File: src/rtl/t_pulse_debouncer.sv
// Push-button conditioner: two-flop synchronizer, counter-based debounce FSM,
// one-cycle toggle pulse per accepted press, debounced level and press counter.
module t_pulse_debouncer #(
    parameter int DEBOUNCE_CYCLES = 1000,
    parameter int CNT_WIDTH       = 16
) (
    input  logic       clk,
    input  logic       rst_n,
    input  logic       btn_in,
    output logic       t_out,
    output logic       btn_level,
    output logic [7:0] press_count
);

    typedef enum logic [1:0] {
        IDLE         = 2'd0,
        PRESS_WAIT   = 2'd1,
        PRESSED      = 2'd2,
        RELEASE_WAIT = 2'd3
    } state_t;

    localparam logic [CNT_WIDTH-1:0] CNT_LAST = CNT_WIDTH'(DEBOUNCE_CYCLES - 1);
    localparam logic [CNT_WIDTH-1:0] CNT_ZERO = {CNT_WIDTH{1'b0}};
    localparam logic [CNT_WIDTH-1:0] CNT_ONE  = CNT_WIDTH'(1);

    logic                 s1_q;
    logic                 s2_q;
    state_t               state_q;
    logic [CNT_WIDTH-1:0] cnt_q;
    logic [CNT_WIDTH-1:0] cnt_d;
    logic                 t_out_q;
    logic                 btn_level_q;
    logic [7:0]           press_count_q;
    logic [7:0]           press_count_d;

    // Incremented values for the window counter and the wrapping press counter
    always_comb begin
        cnt_d         = cnt_q + CNT_ONE;
        press_count_d = press_count_q + 8'd1;
    end

    // Two-flop synchronizer for the asynchronous button
    always_ff @(posedge clk or negedge rst_n) begin
        if (!rst_n) begin
            s1_q <= 1'b0;
            s2_q <= 1'b0;
        end else begin
            s1_q <= btn_in;
            s2_q <= s1_q;
        end
    end

    // Debounce FSM with registered pulse, level and press counter
    always_ff @(posedge clk or negedge rst_n) begin
        if (!rst_n) begin
            state_q       <= IDLE;
            cnt_q         <= CNT_ZERO;
            t_out_q       <= 1'b0;
            btn_level_q   <= 1'b0;
            press_count_q <= 8'd0;
        end else begin
            t_out_q <= 1'b0;
            case (state_q)
                IDLE: begin
                    if (s2_q) begin
                        state_q <= PRESS_WAIT;
                        cnt_q   <= CNT_ZERO;
                    end
                end
                PRESS_WAIT: begin
                    if (!s2_q) begin
                        state_q <= IDLE;
                        cnt_q   <= CNT_ZERO;
                    end else if (cnt_q == CNT_LAST) begin
                        state_q       <= PRESSED;
                        t_out_q       <= 1'b1;
                        btn_level_q   <= 1'b1;
                        press_count_q <= press_count_d;
                    end else begin
                        cnt_q <= cnt_d;
                    end
                end
                PRESSED: begin
                    if (!s2_q) begin
                        state_q <= RELEASE_WAIT;
                        cnt_q   <= CNT_ZERO;
                    end
                end
                RELEASE_WAIT: begin
                    // A bounce back high returns to PRESSED without a new pulse
                    if (s2_q) begin
                        state_q <= PRESSED;
                        cnt_q   <= CNT_ZERO;
                    end else if (cnt_q == CNT_LAST) begin
                        state_q     <= IDLE;
                        btn_level_q <= 1'b0;
                    end else begin
                        cnt_q <= cnt_d;
                    end
                end
                default: begin
                    state_q     <= IDLE;
                    cnt_q       <= CNT_ZERO;
                    btn_level_q <= 1'b0;
                end
            endcase
        end
    end

    assign t_out       = t_out_q;
    assign btn_level   = btn_level_q;
    assign press_count = press_count_q;

endmodule

File: config.mk
export PLATFORM = ihp-sg13g2
export DESIGN_NAME = t_pulse_debouncer
export DESIGN_NICKNAME = d
export VERILOG_FILES = /design/src/rtl/t_pulse_debouncer.sv
export SDC_FILE = /design/constraint.sdc
export NUM_CORES = 1
export LEC_CHECK = 0
export BUFFER_PORTS_ARGS = -buffer_cell sg13g2_buf_2
export CORE_ASPECT_RATIO = 1.1
export CORE_MARGIN = 22
export CORE_UTILIZATION = 58
export DETAILED_ROUTE_END_ITERATION = 7
export PLACE_DENSITY = 0.79
export SLEW_MARGIN = 20
export SYNTH_ARGS = -nofsm -noshare
export SYNTH_HDL_FRONTEND = slang
export SYNTH_SLANG_ARGS = --single-unit
File: constraint.sdc
create_clock -name clk -period 1.7 [get_ports clk]
set_input_delay 0.085 -clock clk [delete_from_list [all_inputs] [get_ports clk]]
set_output_delay 0.085 -clock clk [all_outputs]
set_load 0.005 [all_outputs]
==> results.toml, run 1 <==
[run_status]
status = "completed"

[pwr]
p_per_area_nw_per_um2 = 422.8
p_leak_nw = 105.0
peakVddDrop_mv = 2.776

[placed_design]
dp_cells = 176
place_hpwl_um = 3136
port_buffers = 12
place_congestion = 0.5011

[synthesis]
ys_ff_latch = 30
synth_cell_types = 24
synth_cells = 160
synth_nets = 163
synth-seq-area-share = 0.5379
syn_area_per_cell_um2 = 17.08
ys_warn_count = 1
syn-cell-area_um2 = 2732

[critical_path]
crit_arrival_ns = 1.56
cp_max_fo = 7
critPathCaptureType = "flop"
reg2reg_depth = 5
r2r-end = "cnt_q[14]"
rr_startpoint = "cnt_q[7]"
cp.required_ns = 1.82
cpMaxStageDelayCell = "nor4_2"
crit_chain = "nand4_1 > nor4_2 > nand3_1 > a21o_1 > a21o_1"
worst_path_most_repeated_cell = "a21o_1"
r2r_setup_slack_ns = 0.26
critPathMaxStageDelay_ns = 0.36
worstSetupPathType = "flop to flop"
startpoint_type = "flop"

[die]
rows = 18
start_util = 0.6152
die_area_um2 = 12690
die_h_um = 116.0
coreArea_um2 = 4442
nWellTaps = 0
die_w_um = 109.4
io_pins = 13

[sta]
drv_fanout = 0
hold_viol = 0
finClkSkew_ns = 0.006152
worstMarginPinSlew_ns = 0.3304
finalCriticalPeriod_ns = 1.441
setup_tns_ns = 0
final-max-slew-violation-count = 0
min_period_over_period = 0.8475
whs_ns = 0.05096
setup_violations = 0
maxSlewHeadroom = 0.8682
grt_setup_unrepaired = "false"
max_freq_mhz = 694.1

[routing]
vias = 1193
drt_pre_antenna_iters = 4
avgRoutedWirePerCell_um = 22.29
wirelength_um = 4190
drc = 0
post_drt_via_cell_ratio = 6.346
ant_nets = 0
dr.first_iter.drc_count = 100

[clock_network]
ctsHoldBuffers = 1
tritoncts = "built"
htree_levels = 3
postCtsSetupRepairBufs = 0
clk_path_buf_depth = 2
cts_buffers = 9
clock_sink_count = 30
clkTransAtPathRegs_ns = 0.05
clk_latency_ns = 0.23
cts_root_buf = "buf_2"
cts_resized = 0

[final_layout]
diodes = 0
area_growth_pct = 9.030
fin_nets = 191
nFillCells = 220
layout-drive-gt1-share = 0.1277
final_cells = 188

[grt]
antenna_found_initial = 0
grt_usage = 0.05020
grt_pass1_wl_um = 7020
grt_overflow = 0
grt_pass1_vias = 1199
grt_max_degree = 9

[hold_path]
hp-class = "input pin to async pin"

[run]
cap_violations = 0
-- metrics by stage --
step	power (W)	utilization	instance area (um^2)	worst slack, ns
CTS	0.001268	0.6708	2979	0.2937
global route	0.001301	0.6708	2979	0.1369
global placement	0.001012	0.6462	2870	0.3827
detailed placement	0.001014	0.6462	2870	0.3067
floorplan	0.0009954	-	2732	0.4762
finish	0.001260	0.6708	2979	0.2592
-- per-layer routing --
| metal | wire (um) | up-vias | share of wire | track usage |
|---|---|---|---|---|
| Metal1 | - | 639 | - | - |
| Metal2 | 2287 | 524 | 0.55 | 0.1289 |
| Metal3 | 1791 | 30 | 0.43 | 0.07789 |
| Metal4 | 111 | 0 | 0.026 | 0.0003737 |
| Metal5 | 0 | - | 0 | 0 |
-- synthesized netlist by cell type --
library cell / n / share of area
nand2_1: 16 / 0.042
xnor2_1: 9 / 0.048
nor4_1: 6 / 0.024
a21o_1: 5 / 0.023
nand2b_1: 2 / 0.0066
buf_1: 7 / 0.019
and4_1: 1 / 0.0053
nand3b_1: 2 / 0.0093
mux2_1: 1 / 0.0066
a21oi_1: 6 / 0.020
nor2b_1: 4 / 0.013
xor2_1: 3 / 0.016
inv_1: 10 / 0.020
o21ai_1: 22 / 0.073
and2_1: 2 / 0.0066
or2_2: 1 / 0.0040
nand3_1: 11 / 0.037
nand4_1: 6 / 0.024
nor3_1: 4 / 0.013
and3_1: 4 / 0.019
nor2_1: 5 / 0.013
dfrbpq_1: 30 / 0.54
nor4_2: 2 / 0.016
a22oi_1: 1 / 0.0040
-- layout by cell type (no fill, tap or decap) --
cell           Yosys  final
a21o_1             5      5
a21oi_1            6      6
a22oi_1            1      1
and2_1             2      2
and3_1             4      4
and4_1             1      1
buf_1              7     11
buf_2              0     21
dfrbpq_1          30     30
dlygate4sd3_1      0      1
inv_1             10     12
mux2_1             1      1
nand2_1           16     16
nand2b_1           2      2
nand3_1           11     11
nand3b_1           2      2
nand4_1            6      6
nor2_1             5      5
nor2b_1            4      4
nor3_1             4      4
nor4_1             6      6
nor4_2             2      2
o21ai_1           22     22
or2_2              1      1
xnor2_1            9      9
xor2_1             3      3
-- kinds of logic (layout without fill, tap and decap cells) --
family	Yosys count	in the layout	share of synthesized area
and+or+nand+nor	66	66	0.2331
AOI/OAI and AO/OA	34	34	0.1202
DFF	30	30	0.5379
buffers and inverters	17	45	0.03851
xor gates and xnor gates	12	12	0.06375
muxes	1	1	0.006640
-- critical path, delay by kind of cell, from the launching register on --
kind,cells,cell delay [ns]
compound gates,2,0.27
simple gates,3,0.82
flops,1,0.25
-- how the worst max path moves through the flow --
stage                        start        endpoint  slack (ns)
after floorplan           cnt_q[7]       cnt_q[14]        0.48
after global placement    cnt_q[7]  press_count[5]        0.38
after detailed placement  cnt_q[7]  press_count[5]        0.31
after CTS                 cnt_q[7]  press_count[5]        0.29
after global routing      cnt_q[7]       cnt_q[14]        0.14
final                     cnt_q[7]       cnt_q[14]        0.26
-- cell type report --
class | instances | area [um^2] | area share
Multi-Input combinational cell | 113 | 1158 | 0.3886
Sequential cell | 30 | 1470 | 0.4933
Clock inverter | 2 | 10.89 | 0.003654
Inverter | 10 | 54.43 | 0.01827
Timing Repair Buffer | 24 | 205.0 | 0.06882
Clock buffer | 9 | 81.65 | 0.02741
-- power by group --
part           switching [W]  total (W)  internal (W)
Clock               0.000151   0.000258      0.000107
Combinational      0.0000279  0.0000417     0.0000139
Sequential        0.00000461   0.000960      0.000955
-- flip-flops by register name, summed over array words and instances, names as in the netlist --
| name | count |
|---|---|
| state_q | 2 |
| btn_level | 1 |
| t_out | 1 |
| cnt_q | 16 |
| s1_q | 1 |
| press_count | 8 |
| s2_q | 1 |
(Power assumes the default switching activity.)
==> run 2: changes to the inputs <==
--- a/config.mk
+++ b/config.mk
@@ -5,12 +5,13 @@
 export SDC_FILE = /design/constraint.sdc
 export NUM_CORES = 1
 export LEC_CHECK = 0
+export ABC_AREA = 1
 export BUFFER_PORTS_ARGS = -buffer_cell sg13g2_buf_2
 export CORE_ASPECT_RATIO = 1.1
 export CORE_MARGIN = 22
-export CORE_UTILIZATION = 58
+export CORE_UTILIZATION = 52
 export DETAILED_ROUTE_END_ITERATION = 7
-export PLACE_DENSITY = 0.79
+export PLACE_DENSITY = 0.75
 export SLEW_MARGIN = 20
 export SYNTH_ARGS = -nofsm -noshare
 export SYNTH_HDL_FRONTEND = slang
==> constraint.sdc (replaced) <==
create_clock -name clk -period 1.2 [get_ports clk]
set_input_delay 0.06 -clock clk [delete_from_list [all_inputs] [get_ports clk]]
set_output_delay 0.06 -clock clk [all_outputs]
set_load 0.005 [all_outputs]
==> results.toml, run 2 <==
[clock_network]
htree_levels = 3
clock_sink_count = 30
tritoncts = "built"
clk_path_buf_depth = 2
clk_latency_ns = 0.22
clkTransAtPathRegs_ns = 0.05
cts_buffers = 9
cts_root_buf = "buf_4"

[synthesis]
synth_area_leader_cell = "dfrbpq_1"
synth_cell_types = 21
synth_top_cell_area_share = 0.5466
ys_top_cells_by_area = "dfrbpq_1 55%, nand2_1 5.9%, inv_1 5.7%"
syn-cell-area_um2 = 2689
ys_ff_latch = 30
synth_nets = 173
syn_area_per_cell_um2 = 15.82
synth-seq-area-share = 0.5466
synth_ff_type = "dfrbpq_1"
synth_cells = 170
ys_warn_count = 1
synth_most_common_cell = "dfrbpq_1"
synth_commonest_cells = "30 x dfrbpq_1, 28 x inv_1, 22 x nand2_1"

[die]
die_h_um = 119.4
nWellTaps = 0
start_util = 0.5493
die_w_um = 112.6
io_pins = 13
die_area_um2 = 13440
rows = 19
coreArea_um2 = 4895

[pwr]
fin_total_pwr_w = 0.002009
p_clk_frac = 0.294
p_int_w = 0.001703
pwr-share-seq = 0.679
peakVddDrop_mv = 6.044
p_leak_nw = 110.4
p_comb_frac = 0.027
p_per_area_nw_per_um2 = 579.7
p_sw_w = 0.0003059
switching_share = 0.1522

[routing]
ant_nets = 0
wirelength_um = 5306
drc = 0
drt_pre_antenna_iters = 4
post_drt_via_cell_ratio = 6.016
dr.first_iter.drc_count = 95
vias = 1486
avgRoutedWirePerCell_um = 21.48

[placed_design]
place_hpwl_um = 3716
port_buffers = 12
post_dp_cell_area_um2 = 3065
place_congestion = 0.4971
pre_cts_slack_ns = -0.1204

[grt]
grt_pass1_vias = 1382
grt_pass1_wl_um = 8344
grt_usage = 0.05659
grt_overflow = 0
grt_max_degree = 9
antenna_found_initial = 0

[final_layout]
nFillCells = 223
largest_reg_flops = 16
area_growth_pct = 28.88
fin_nets = 245
most-common-layout-cells = "46 x buf_1, 27 x inv_1, 26 x dfrbpq_1, 20 x buf_2"
top_register = "cnt_q"
multi_input_area_um2 = 1121
layout-drive-gt1-share = 0.2591
final_common_cell = "buf_1"
seq_area_um2 = 1477
design_area_um2 = 3466
diodes = 0

[sta]
min_period_over_period = 1.123
setup_violations = 9
maxSlewHeadroom = 0.9058
worstMarginPinSlew_ns = 0.2361
finClkSkew_ns = 0.009038
grt_setup_unrepaired = "true"
final-max-slew-violation-count = 0
fin_ws_ns = -0.1473
max_freq_mhz = 742.2
whs_ns = 0.06733
drv_fanout = 0
finalCriticalPeriod_ns = 1.347
hold_viol = 0

[critical_path]
r2r_setup_slack_ns = -0.15
cp_max_fo = 3
critPathMaxStageDelay_ns = 0.19
crit_chain = "nand2_2 > nor3_2 > nand3_1 > nor3_2 > nand3_1 > nor3_2 > inv_2 > nor2_2 > nand4_1 > nand2_1"
crit_arrival_ns = 1.44
worst_path_most_repeated_cell = "nor3_2"
path_delay_family = "simple AND/OR/NAND/NOR gates"
cpMaxStageDelayCell = "dfrbpq_2"
cp.required_ns = 1.29
critPathCaptureType = "flop"
crit_path_start = "cnt_q[0]"
critPathBufInv = 1
worstSetupPathType = "flop to flop"
rr_startpoint = "cnt_q[0]"
startpoint_type = "flop"

[run_status]
status = "finished with violations"
violations = "negative setup slack"

[run]
cap_violations = 0

[hold_path]
hp-class = "input pin to async pin"
run 2: cell count changes after synthesis, moves of 4 or more:
cell     before  now
a21o_1        5    1
nand2_1      16   22
nor2_1        5   11
a21oi_1       6    2
buf_1         7    2
nand2_2       0    4
and3_1        4    0
inv_1        10   28
o21ai_1      22   16
run 2: area by class of cell:
cell class                 instances  area share
sequential                        30      0.4262
multi-input combinational        107      0.3236
timing repair buffer              63      0.1471
inverter                          31     0.05183
clock buffer                      14     0.04817
clock inverter                     2    0.003141
run 2: timing repair:
item                                   in CTS  in global routing
setup endpoints to repair                  12                 20
endpoints found under the hold margin       1                  0
gates resized for setup                    12                 11
hold buffers                                1                  0
pin swaps                                   6                  8
setup buffers                              14                  6
run 2: power by group through the flow:
stage	Sequential [W]	Clock [W]	Combinational [W]
after floorplan	0.00138	0	0.0000221
after global placement	0.00138	0	0.0000505
after detailed placement	0.00138	0	0.0000528
after CTS	0.00136	0.000595	0.0000549
after global routing	0.00136	0.000632	0.0000603
final	0.00136	0.000590	0.0000551
run 2: worst paths after layout:
kind                            cells after the start         to
worst max-delay path                               10  cnt_q[15]
worst min-delay path                                1  cnt_q[14]
worst max register to register                     10  cnt_q[15]
worst min register to register                      0       s2_q
max in group asynchronous                           2   cnt_q[0]
min in group clk                                    0       s2_q
run 2: cell families (layout without fill, tap and decap cells):
logic type,Yosys count,after routing,synth area share
flip-flops,30,30,0.5466
buffers and inverters,33,110,0.07018
AND/OR/NAND/NOR,75,75,0.2517
XOR/XNOR,10,10,0.05398
AO/OA/AOI/OAI,22,22,0.07756
run 2: routing by layer:
layer	routed length, um	track usage	vias up	share of wire
Metal1	-	-	739	-
Metal2	2913	0.1570	677	0.55
Metal3	2065	0.07809	68	0.39
Metal4	325	0.001805	2	0.061
Metal5	1	0	-	0.00019
run 2: metrics by stage:
| step | std cells | utilization | TNS (ns) |
|---|---|---|---|
| final | 247 | 0.7079 | -0.7133 |
| after global routing | 247 | 0.7079 | -2.298 |
| after floorplan | 170 | - | -0.2777 |
| after global placement | 216 | 0.6260 | -0.1139 |
| after CTS | 246 | 0.6990 | -0.3431 |
| after detailed placement | 216 | 0.6260 | -0.4971 |
run 2: worst reg2reg max path, delay by kind of cell, from the launching register on:
kind | cells | stage delay (ns)
and+or+nand+nor | 9 | 0.97
DFF | 1 | 0.19
buffers and inverters | 1 | 0.06
==> run 3: changes to the inputs <==
--- a/config.mk
+++ b/config.mk
@@ -5,7 +5,6 @@
 export SDC_FILE = /design/constraint.sdc
 export NUM_CORES = 1
 export LEC_CHECK = 0
-export ABC_AREA = 1
 export BUFFER_PORTS_ARGS = -buffer_cell sg13g2_buf_2
 export CORE_ASPECT_RATIO = 1.1
 export CORE_MARGIN = 22
==> results.toml, run 3 (synthesis results as in run 1) <==
[routing]
ant_nets = 0
metal3WireLength_um = 1935
vias = 1356
drt_pre_antenna_iters = 4
avgRoutedWirePerCell_um = 22.11
wirelength_metal2_um = 2969
post_drt_via_cell_ratio = 5.974
dr.first_iter.drc_count = 80
wl_metal4_um = 112
wirelength_um = 5018
drc = 0

[sta]
grt_setup_unrepaired = "true"
max_freq_mhz = 833.4
min_period_over_period = 1.000
maxSlewHeadroom = 0.9057
hold_viol = 0
worstMarginPinSlew_ns = 0.2364
setup_tns_ns = 0
drv_fanout = 0
finalCriticalPeriod_ns = 1.200
setup_violations = 0
final-max-slew-violation-count = 0
whs_ns = 0.04999
fin_ws_ns = 0.00004530
finClkSkew_ns = 0.006937

[final_layout]
top_register = "cnt_q"
layout-drive-gt1-share = 0.1806
final_common_cell = "buf_1"
design_area_um2 = 3371
diodes = 0
nFillCells = 240
area_growth_pct = 23.37
fin_nets = 225
most-common-layout-cells = "44 x buf_1, 26 x dfrbpq_1, 22 x o21ai_1, 17 x buf_2, 15 x nand2_1"
largest_reg_flops = 16
multi_input_area_um2 = 1194
seq_area_um2 = 1477

[die]
nWellTaps = 0
die_w_um = 113.1
start_util = 0.5543
die_area_um2 = 13580
die_h_um = 120.0
rows = 19
coreArea_um2 = 4930
io_pins = 13

[clock_network]
clk_latency_ns = 0.22
clock_sink_count = 30
clkTransAtPathRegs_ns = 0.04
cts_buffers = 9
clk_path_buf_depth = 2
htree_levels = 3
tritoncts = "built"
cts_root_buf = "buf_4"

[critical_path]
path_delay_family = "simple AND/OR/NAND/NOR gates"
crit_path_start = "cnt_q[9]"
cp.required_ns = 1.30
critPathMaxStageDelay_ns = 0.23
rr_startpoint = "cnt_q[9]"
critPathBufInv = 2
crit_chain = "nand4_1 > buf_2 > or2_2 > nor4_2 > buf_1 > nand2_1 > xnor2_1"
worstSetupPathType = "flop to flop"
critPathCaptureType = "flop"
startpoint_type = "flop"
crit_arrival_ns = 1.30
cpMaxStageDelayCell = "nor4_2"
cp_max_fo = 5

[pwr]
p_per_area_nw_per_um2 = 596.3
fin_total_pwr_w = 0.002010
peakVddDrop_mv = 3.783
p_leak_nw = 115.1

[run]
cap_violations = 0

[grt]
antenna_found_initial = 0
grt_usage = 0.05680
grt_overflow = 0
grt_pass1_wl_um = 8301
grt_pass1_vias = 1321
grt_max_degree = 9

[placed_design]
port_buffers = 12
post_dp_cell_area_um2 = 3070
place_congestion = 0.4729
pre_cts_slack_ns = -0.003605
place_hpwl_um = 3765

[hold_path]
hp-class = "input pin to async pin"

[run_status]
status = "completed"
==> run 3: metrics by stage <==
stage               cells    util
floorplan             160       -
global placement      202  0.6227
detailed placement    202  0.6227
CTS                   219  0.6629
global route          227  0.6838
finish                227  0.6838
==> run 3: layout make-up <==
type,instances,area share
clock buffers,14,0.04952
multi-input cells,113,0.3541
clock inverters,2,0.003229
inverters,10,0.01615
repair buffers,58,0.1389
flip-flops and latches,30,0.4381
==> run 3: power breakdown <==
| group | total (W) | switching, W | internal [W] |
|---|---|---|---|
| logic | 0.0000712 | 0.0000457 | 0.0000254 |
| registers | 0.00136 | 0.00000509 | 0.00136 |
| clock network | 0.000575 | 0.000250 | 0.000325 |
| total | 0.00201 | 0.000301 | 0.00171 |
==> run 3: path summary, 6_finish.rpt <==
path,endpoint,slack [ns],depth (start not counted)
min in group clk,s2_q,0.20,0
max,press_count[3],0.00005,7
min reg2reg,s2_q,0.20,0
min,cnt_q[0],0.05,1
max in group asynchronous,cnt_q[6],0.84,2
max reg2reg,press_count[3],0.00005,7
==> run 3: repair_timing <==
| action | in CTS | in global routing |
|---|---|---|
| setup buffers | 0 | 8 |
| pin swaps | 3 | 7 |
| hold endpoints to repair | 1 | 0 |
| hold buffers | 1 | 0 |
| setup endpoints to repair | 3 | 19 |
| gates resized for setup | 2 | 12 |
==> run 3: metal layers <==
| layer | up-vias | global-route usage | share of wire |
|---|---|---|---|
| Metal5 | - | 0 | 0 |
| Metal2 | 612 | 0.1645 | 0.59 |
| Metal3 | 31 | 0.07455 | 0.39 |
| Metal4 | 0 | 0 | 0.022 |
| Metal1 | 713 | - | - |
==> run 3: worst reg2reg max path, stage by stage, from the launching register on <==
cell,delay [ns]
dfrbpq_1,0.18
nand4_1,0.11
buf_2,0.12
or2_2,0.14
nor4_2,0.23
buf_1,0.14
nand2_1,0.07
xnor2_1,0.09
